### config.mk
export PLATFORM = ihp-sg13g2
export DESIGN_NAME = mprj_stable_filter
export DESIGN_NICKNAME = d
export VERILOG_FILES = /design/src/rtl/mprj_stable_filter.sv
export SDC_FILE = /design/constraint.sdc
export NUM_CORES = 1
export LEC_CHECK = 0
export BUFFER_PORTS_ARGS = -buffer_cell sg13g2_buf_2
export CORE_MARGIN = 20
export CORE_UTILIZATION = 40
export DETAILED_ROUTE_END_ITERATION = 12
export GPL_TIMING_DRIVEN = 0
export PLACE_DENSITY = 0.65
export SLEW_MARGIN = 30
export SYNTH_ARGS = -nofsm -noshare
export SYNTH_HDL_FRONTEND = slang
export SYNTH_SLANG_ARGS = --single-unit
### constraint.sdc
create_clock -name clock -period 3.5 [get_ports clock]
set_input_delay 0.175 -clock clock [delete_from_list [all_inputs] [get_ports clock]]
set_output_delay 0.175 -clock clock [all_outputs]
set_load 0.01 [all_outputs]
### src/rtl/mprj_stable_filter.sv
// Glitch filter: emits one event per distinct run of obs once the run has
// lasted STABLE_CYCLES samples; cleared whenever en is low.
module mprj_stable_filter #(
  parameter int WIDTH         = 28,
  parameter int STABLE_CYCLES = 4
) (
  input  logic             clock,
  input  logic             resetb,
  input  logic             en,
  input  logic [WIDTH-1:0] obs,
  output logic             stable_pulse,
  output logic             stable_level,
  output logic [WIDTH-1:0] stable_value
);

  localparam int RUN_W = $clog2(STABLE_CYCLES + 1);
  localparam logic [RUN_W-1:0] RUN_MAX = RUN_W'(STABLE_CYCLES);

  logic [WIDTH-1:0] prev_q;
  logic             valid_q;
  logic [RUN_W-1:0] run_q;
  logic             fired_q;
  logic             pulse_q;
  logic [WIDTH-1:0] value_q;

  logic             new_run;
  logic [RUN_W-1:0] run_d;
  logic             pulse_d;
  logic             fired_d;

  always_comb begin
    new_run = !valid_q || (obs != prev_q);
    if (new_run)
      run_d = RUN_W'(1);
    else if (run_q == RUN_MAX)
      run_d = RUN_MAX;
    else
      run_d = run_q + RUN_W'(1);
    // fired_q keeps a saturated run from re-triggering
    pulse_d = (run_d == RUN_MAX) && (new_run || !fired_q);
    fired_d = new_run ? pulse_d : (fired_q || pulse_d);
  end

  always_ff @(posedge clock or negedge resetb) begin
    if (!resetb) begin
      prev_q  <= '0;
      valid_q <= 1'b0;
      run_q   <= '0;
      fired_q <= 1'b0;
      pulse_q <= 1'b0;
      value_q <= '0;
    end else if (!en) begin
      prev_q  <= '0;
      valid_q <= 1'b0;
      run_q   <= '0;
      fired_q <= 1'b0;
      pulse_q <= 1'b0;
      value_q <= '0;
    end else begin
      prev_q  <= obs;
      valid_q <= 1'b1;
      run_q   <= run_d;
      fired_q <= fired_d;
      pulse_q <= pulse_d;
      if (pulse_d)
        value_q <= obs;
    end
  end

  assign stable_pulse = pulse_q;
  assign stable_level = fired_q;
  assign stable_value = value_q;

endmodule

==> run_results.csv, run 1 <==
group,metric,value,unit
status,status,"complete, but fails checks",
status,violations,"fanout limit",
clock_network,cts_tree,"built",
timing,slew_headroom,0.843,
placed_design,post-place-ws,1210,ps
timing,timing.fmax,439,MHz
worst_hold_path,holdPathEnd,"prev_q[13]$_DFF_PN0_",
worst_setup_path,r2r-start,"prev_q[14]$_DFF_PN0_",
synth,yosys.area_share.simple,0.169,
finish,final_util,0.515,
worst_hold_path,hp-start,"obs[13]",
routing,wl,10.2,mm
clock_network,cts_num_sinks,62,
worst_setup_path,cp.required,3710,ps
timing,skew,5.31,ps
finish,final_cells,352,
die,ios,61,
timing,maxSlewViolCount,0,
die,row_count,29,
routing,dr.pass1.iters,4,
worst_setup_path,cp-end-kind,"register",
die,die_area,23300,um^2
power,clkPwrFrac,0.340,
timing,setup_tns,0,ps
synth,synth_comb_area_leader,"simple AND/OR/NAND/NOR gates",
timing,drv_fanout,1,
synth,synth-compound-area-share,0.0361,
timing,finalHoldViolations,0,
placed_design,dp_cells,321,
clock_network,h-tree-depth,4,
grt,antenna_found_initial,0,
worst_setup_path,r2r_end,"stable_value[14]$_DFFE_PN0P_",
grt,track_usage,0.0617,
power,power.leakage,416,nW
grt,grt_pass1_vias,2166,
power,p_per_area,252,nW/um^2
routing,drt-vias-per-instance,5.56,
routing,vias,1958,
routing,drcViolationCount,0,
clock_network,numCtsBuffers,17,
grt,grt_max_degree,17,
finish,num-nets-final,383,
synth,synth_cells,242,
worst_setup_path,start_kind,"primary input",
routing,ant_nets,0,
synth,synthXorXnorAreaFrac,0.0401,
routing,wl_per_cell,28.8,um
timing,period_needed,2280,ps
routing,drt_iter0_drc,78,
run,drv_cap,0,
timing,finalCritPeriodShare,0.650,
die,die_y,153,um
power,power,0.00160,W
finish,drive_gt1_frac,0.236,
clock_network,root_buffer,"buf_4",
synth,syn-num-nets,273,
placed_design,hpwl,7.81,mm
finish,final_common_cell,"dfrbpq_1",
timing,setup_violations,0,
die,die_w,153,um
clock_network,clockBufferDepth,2,
timing,worst_pin_slew,394,ps
worst_hold_path,whs_path_depth,3,
worst_setup_path,worst-path-max-fanout,8,
finish,synthToLayoutAreaGrowth,25.3,%
power,switching_share,0.153,
worst_hold_path,hold_path_class,"primary input to register",
clock_network,cts_setup_buffers,0,
die,tap_cells,0,
synth,postSynthAreaPerCell,20.9,um^2
finish,layout_common_cells,"dfrbpq_1 (62), buf_2 (60), and2_1 (49)",
die,core_area,12300,um^2
placed_design,place_congestion,0.529,
synth,ys_seq_area_frac,0.600,
timing,fin_ws,1220,ps
clock_network,clock_latency,330,ps
worst_setup_path,path_class,"primary input to register",
power,p_int,0.00135,W
synth,synth_cell_types,25,
placed_design,port_buffers,60,
synth,synth_warnings,1,
synth,synth_mux_area_frac,0.100,
synth,synthesis.area,5070,um^2
clock_network,path_clk_slew,30,ps
synth,ys_ff_latch,62,
worst_setup_path,cp.arrival,2490,ps
timing,rsz0062_at_grt,"no",
finish,diodes,0,
grt,grt_overflow,0,
worst_setup_path,r2r_cells,10,
power,power_frac_seq,0.612,
grt,grt_pass1_wl,15.2,mm
die,start_util,0.411,
power,p_sw,0.000245,W
power,peakVddDrop,1.91,mV
worst_setup_path,r2r_slack,1340,ps
power,p_comb_frac,0.048,
-- registers in the layout, indices dropped and copies added, names as in the netlist --
signal	cells
prev_q	28
stable_value	28
run_q	3
stable_level	1
stable_pulse	1
valid_q	1
-- worst max-delay path: stages --
cell	delay, ps
dlygate4sd3_1	360
buf_2	80
xnor2_1	100
nand4_1	150
nor4_2	190
nand3_1	170
nor4_2	190
buf_8	120
buf_1	320
buf_16	170
buf_1	230
mux2_1	220
-- through the flow --
step / area [um^2] / hold WS [ps]
detailed placement: 5750 / 273
finish: 6350 / 22.5
global route: 6350 / 0.307
global placement: 5610 / 273
floorplan: 5070 / 207
CTS: 6170 / 7.54
-- repair_timing --
item / 4_1_cts / 5_1_grt
hold endpoints to repair: 1 / 11
gates resized for setup: 0 / 0
hold buffers: 1 / 11
-- area by class of cell --
cell class | count | area (um^2)
flip-flops and latches | 62 | 3040
clock buffers | 17 | 392
inverters | 22 | 120
fillers | 689 | 5970
clock inverters | 2 | 10.9
plain buffers | 9 | 158
repair buffers | 91 | 878
multi-input cells | 149 | 1750
-- cell families (layout without fill, tap and decap cells) --
group                     Yosys count  count (layout)
and+or+nand+nor                    89              89
DFF                                62              62
xor gates and xnor gates           14              14
AOI/OAI and AO/OA                  18              18
muxes                              28              28
buffers and inverters              31             141
-- how the worst max path moves through the flow --
| stage | startpoint | to | slack (ps) |
|---|---|---|---|
| after CTS | prev_q[14]$_DFF_PN0_ | stable_value[16]$_DFFE_PN0P_ | 1280 |
| after detailed placement | obs[14] | stable_value[13]$_DFFE_PN0P_ | 1210 |
| after floorplan | obs[14] | stable_value[13]$_DFFE_PN0P_ | 2190 |
| after global routing | obs[11] | stable_value[19]$_DFFE_PN0P_ | 1070 |
| final | obs[11] | stable_value[14]$_DFFE_PN0P_ | 1220 |
| after global placement | obs[14] | stable_value[17]$_DFFE_PN0P_ | 1910 |
-- routing by layer --
layer	routed length [um]	vias to the layer above	GRT usage
Metal1	-	1075	-
Metal2	5610	861	0.154
Metal3	4470	22	0.0991
Metal4	72	0	0
Metal5	0	-	0
-- power groups by stage --
stage          Combinational, W  Clock, W  Sequential (W)
2_1_floorplan         0.0000298         0        0.000987
3_5_place_dp          0.0000680         0        0.000987
4_1_cts               0.0000693  0.000556        0.000978
5_1_grt               0.0000839  0.000589        0.000978
6_report              0.0000763  0.000544        0.000978
3_3_place_gp          0.0000622         0        0.000987
-- cells in the mapped netlist --
master,number,area [um^2]
nor2b_1,2,18.1
nand2_1,5,36.3
and2_1,49,445
inv_1,22,120
nor4_2,3,65.3
and3_1,3,38.1
buf_8,1,23.6
nand3b_1,1,12.7
or2_1,1,9.07
xor2_1,7,102
a221oi_1,1,14.5
mux2_1,28,508
a22oi_1,8,86.8
nand2b_1,7,63.5
nand3_1,1,9.07
a21oi_1,1,9.07
nor2_1,9,65.3
and4_1,2,29.0
o21ai_1,8,72.6
dfrbpq_1,62,3040
nand4_1,2,21.8
nor4_1,4,43.5
buf_16,2,90.7
xnor2_1,7,102
buf_1,6,43.5
No activity file was read; power rests on OpenSTA's default activity.
==> run 2: changes to the inputs <==
- clock period: 3.5 -> 2.1 ns (I/O delays scaled with it)
==> run_results.csv, run 2 (synthesized netlist as in run 1, its figures left out) <==
group,metric,value,unit
timing,finalCritPeriodShare,0.925,
die,row_count,29,
routing,drt_iter0_drc,96,
finish,final_common_cell,"buf_2",
worst_setup_path,slowest_delay,360,ps
finish,diodes,0,
worst_setup_path,slowest_stage,"dlygate4sd3_1",
clock_network,cts_num_sinks,62,
finish,drive_gt1_frac,0.233,
clock_network,h-tree-depth,4,
timing,timing.fmax,515,MHz
timing,worst_pin_slew,265,ps
worst_setup_path,cp.required,2310,ps
die,core_area,12300,um^2
die,ios,61,
worst_setup_path,cp_common_cell,"buf_2",
grt,track_usage,0.0632,
die,start_util,0.411,
worst_setup_path,worst-path-max-fanout,8,
timing,fin_hold_ws,84.7,ps
routing,drt-vias-per-instance,5.55,
finish,ff_latch_area,3040,um^2
placed_design,port_buffers,60,
finish,num-nets-final,400,
worst_setup_path,r2r-start,"prev_q[14]$_DFF_PN0_",
timing,slew_headroom,0.894,
worst_setup_path,cp-end-kind,"register",
worst_setup_path,r2r_cells,10,
die,die_area,23300,um^2
timing,drv_fanout,1,
worst_setup_path,crit_chain,"dlygate4sd3_1 -> buf_2 -> xnor2_1 -> nand4_1 -> nor4_2 -> nand3_1 -> nor4_2 -> buf_8 -> buf_2 -> buf_16 -> buf_2 -> mux2_1",
die,die_w,153,um
finish,synthToLayoutAreaGrowth,30.9,%
placed_design,hpwl,7.81,mm
clock_network,cts_tree,"built",
grt,grt_overflow,0,
timing,setup_violations,0,
routing,dr.pass1.iters,4,
routing,ant_nets,0,
finish,layout_common_cells,"buf_2 (63), dfrbpq_1 (62), and2_1 (49)",
worst_hold_path,hold_path_class,"primary input to async pin",
placed_design,place_congestion,0.529,
power,peakVddDrop,3.17,mV
timing,finalHoldViolations,0,
worst_setup_path,cp.arrival,2160,ps
finish,multiInputGateArea,1750,um^2
placed_design,dp_cells,321,
routing,wl,10.2,mm
clock_network,clock_latency,330,ps
grt,grt_pass1_wl,15.8,mm
routing,wl_per_cell,27.8,um
clock_network,root_buffer,"buf_4",
grt,antenna_found_initial,0,
worst_setup_path,path_class,"primary input to register",
worst_setup_path,r2r_slack,200,ps
run,drv_cap,0,
status,status,"complete, but fails checks",
clock_network,clockBufferDepth,2,
timing,period_needed,1940,ps
timing,skew,5.22,ps
finish,n_fill_cell,664,
routing,drcViolationCount,0,
clock_network,cts_setup_buffers,0,
power,p_per_area,404,nW/um^2
finish,final_cells,369,
clock_network,numCtsBuffers,17,
grt,grt_max_degree,17,
clock_network,path_clk_slew,30,ps
routing,vias,2048,
timing,maxSlewViolCount,0,
timing,rsz0062_at_grt,"no",
die,die_y,153,um
power,power.leakage,405,nW
die,tap_cells,0,
worst_setup_path,start_kind,"primary input",
grt,grt_pass1_vias,2302,
worst_setup_path,r2r_end,"stable_value[12]$_DFFE_PN0P_",
status,violations,"fanout limit",
[run 2: per-stage QoR]
stage	setup TNS (ps)	area [um^2]	total power [W]	utilization	worst slack [ps]
2_1_floorplan	0	5070	0.00169	-	800
3_3_place_gp	0	5610	0.00175	0.456	584
3_5_place_dp	-1660	5750	0.00176	0.467	-116
4_1_cts	0	6630	0.00270	0.538	18.1
5_1_grt	0	6630	0.00277	0.538	18.8
6_report	0	6630	0.00268	0.538	157
[run 2: layout make-up]
type                            count  share of cell area
Clock inverter                      2             0.00164
Timing Repair Buffer              108               0.175
Multi-Input combinational cell    149               0.264
Buffer                              9              0.0238
Sequential cell                    62               0.458
Clock buffer                       17              0.0591
Inverter                           22              0.0181
[run 2: per-layer routing]
layer | global-route usage | up-vias | wire length, um
Metal2 | 0.160 | 923 | 5640
Metal3 | 0.0999 | 18 | 4540
Metal4 | 0 | 0 | 60
Metal5 | 0 | - | 0
Metal1 | - | 1107 | -
[run 2: worst max-delay path by stage]
| stage | from | to | slack [ps] | cells after the start |
|---|---|---|---|---|
| final | obs[11] | stable_value[12]$_DFFE_PN0P_ | 160 | 12 |
| after detailed placement | obs[14] | stable_value[13]$_DFFE_PN0P_ | -120 | 11 |
| after global routing | prev_q[14]$_DFF_PN0_ | stable_value[19]$_DFFE_PN0P_ | 20 | 10 |
| after floorplan | prev_q[14]$_DFF_PN0_ | stable_value[13]$_DFFE_PN0P_ | 800 | 8 |
| after global placement | obs[14] | stable_value[17]$_DFFE_PN0P_ | 580 | 9 |
| after CTS | obs[11] | stable_value[16]$_DFFE_PN0P_ | 20 | 12 |
[run 2: what timing repair did]
action / 4_1_cts / 5_1_grt
endpoints found under the hold margin: 29 / 0
hold buffers: 29 / 0
gates resized for setup: 1 / 2
setup endpoints to repair: 16 / 16
[run 2: power breakdown]
part           total [W]  switching, W  internal [W]
clock network   0.000904      0.000328      0.000576
registers        0.00163    0.00000819       0.00162
logic           0.000147     0.0000725     0.0000744
total            0.00268      0.000409       0.00227
[run 2: worst max-delay path, delay by kind of cell]
family	cells	cell delay (ps)
buffers and inverters	6	1040
and+or+nand+nor	4	710
xor gates and xnor gates	1	100
muxes	1	190
==> run 3: changes to the inputs <==
- ABC_CLOCK_PERIOD_IN_PS: default -> 2100
- CELL_PAD_IN_SITES_DETAIL_PLACEMENT: default -> 0
- CELL_PAD_IN_SITES_GLOBAL_PLACEMENT: default -> 1
- PLACE_DENSITY: 0.65 -> 0.77
- RECOVER_POWER: default -> 50
==> run_results.csv, run 3 (synthesized netlist as in run 1, its figures left out) <==
group,metric,value,unit
finish,synthToLayoutAreaGrowth,30.5,%
timing,finalHoldViolations,0,
worst_setup_path,path_class,"primary input to register",
finish,final_common_cell,"dfrbpq_1",
clock_network,root_buffer,"buf_4",
clock_network,h-tree-depth,4,
grt,antenna_found_initial,0,
die,row_count,29,
clock_network,clock_latency,330,ps
timing,drv_fanout,1,
worst_setup_path,cp.arrival,2190,ps
grt,grt_pass1_vias,2368,
timing,slew_headroom,0.890,
worst_setup_path,slowest_delay,370,ps
timing,rsz0062_at_grt,"no",
timing,timing.fmax,505,MHz
routing,wl_metal3,4.64,mm
timing,worst_pin_slew,275,ps
placed_design,place_congestion,0.519,
finish,final_cell_area,6610,um^2
routing,drcViolationCount,0,
power,power.leakage,407,nW
finish,layout_common_cells,"dfrbpq_1 (62), buf_2 (53), and2_1 (49)",
run,drv_cap,0,
clock_network,cts_setup_buffers,0,
finish,diodes,0,
routing,wl_metal2,5.40,mm
grt,grt_pass1_wl,15.7,mm
routing,drt_iter0_drc,52,
status,status,"complete, but fails checks",
power,p_per_area,405,nW/um^2
worst_setup_path,cp-end-kind,"register",
worst_setup_path,r2r_cells,10,
placed_design,port_buffers,60,
routing,ant_nets,0,
routing,dr.pass1.iters,4,
timing,period_needed,1980,ps
status,violations,"fanout limit",
worst_setup_path,startpoint,"obs[14]",
die,tap_cells,0,
routing,drt-vias-per-instance,5.63,
routing,vias,2078,
timing,skew,2.74,ps
clock_network,cts_tree,"built",
worst_setup_path,r2r_slack,170,ps
worst_setup_path,slowest_stage,"dlygate4sd3_1",
die,start_util,0.411,
grt,grt_max_degree,17,
die,ios,61,
finish,num-nets-final,400,
grt,track_usage,0.0627,
grt,grt_overflow,0,
worst_setup_path,r2r_end,"stable_value[12]$_DFFE_PN0P_",
placed_design,placed_cell_area,5750,um^2
die,die_y,153,um
worst_setup_path,path_buf_inv,6,
clock_network,clockBufferDepth,2,
routing,wl,10.1,mm
die,die_w,153,um
placed_design,post-place-ws,-112,ps
worst_setup_path,cp_common_cell,"buf_2",
routing,wl_per_cell,27.5,um
die,die_area,23300,um^2
worst_setup_path,r2r-start,"prev_q[14]$_DFF_PN0_",
worst_hold_path,hold_path_class,"primary input to async pin",
finish,final_util,0.537,
worst_setup_path,cp.required,2310,ps
timing,fin_hold_ws,104,ps
power,peakVddDrop,4.18,mV
clock_network,numCtsBuffers,17,
worst_setup_path,start_kind,"primary input",
power,power,0.00268,W
clock_network,cts_num_sinks,62,
timing,setup_violations,0,
placed_design,hpwl,7.76,mm
timing,maxSlewViolCount,0,
finish,drive_gt1_frac,0.206,
worst_setup_path,critPathTopFamily,"buffers and inverters",
clock_network,path_clk_slew,30,ps
die,core_area,12300,um^2
timing,fin_ws,120,ps
worst_setup_path,worst-path-max-fanout,8,
worst_setup_path,crit_chain,"dlygate4sd3_1 -> buf_2 -> xnor2_1 -> nand4_1 -> nor4_2 -> nand3_1 -> nor4_2 -> buf_8 -> buf_2 -> buf_16 -> buf_2 -> mux2_1",
timing,finalCritPeriodShare,0.943,
routing,metal4_length,113,um
==> run 3: cell count changes in the layout (fill, tap and decap cells not counted) <==
cell,delta
buf_1,+10
buf_2,-10
==> run 3: worst reg2reg max path, stage delays in order, from the launching register on <==
cell and delay [ps]:
dfrbpq_1 180, xnor2_1 90, nand4_1 180, nor4_2 220
nand3_1 180, nor4_2 180, buf_8 120, buf_2 200
buf_16 130, buf_2 160, mux2_1 200
==> run 3: report_power, final <==
part	switching, W	internal [W]	total (W)
logic	0.0000717	0.0000742	0.000146
clock network	0.000328	0.000576	0.000904
registers	0.00000812	0.00162	0.00163
total	0.000408	0.00227	0.00268
==> run 3: timing repair <==
| item | in CTS | in global routing |
|---|---|---|
| endpoints found under the setup margin | 16 | 16 |
| endpoints found under the hold margin | 29 | 0 |
| resized for setup | 1 | 2 |
| hold buffers | 29 | 0 |
==> run 3: per-stage QoR <==
step                TNS, ps  std cells
finish                    0        369
global route              0        369
CTS                       0        369
detailed placement    -1370        321
global placement          0        302
floorplan                 0        242
==> run 3: layout make-up <==
cell class	instances	area [um^2]
fillers	659	5700
flip-flops and latches	62	3040
multi-input cells	149	1750
repair buffers	108	1140
clock buffers	17	392
plain buffers	9	158
inverters	22	120
clock inverters	2	10.9
==> run 3: metal layers <==
metal   vias up  share of wire  global-route usage
Metal3       22           0.46               0.101
Metal1     1102              -                   -
Metal5        -              0                   0
Metal2      954           0.53               0.156
Metal4        0          0.011                   0
==> run 3: how the worst max path moves through the flow <==
stage / to / cells after the start
finish: stable_value[12]$_DFFE_PN0P_ / 12
global route: stable_value[12]$_DFFE_PN0P_ / 12
CTS: stable_value[12]$_DFFE_PN0P_ / 12
detailed placement: stable_value[12]$_DFFE_PN0P_ / 11
global placement: stable_value[13]$_DFFE_PN0P_ / 9
floorplan: stable_value[13]$_DFFE_PN0P_ / 8
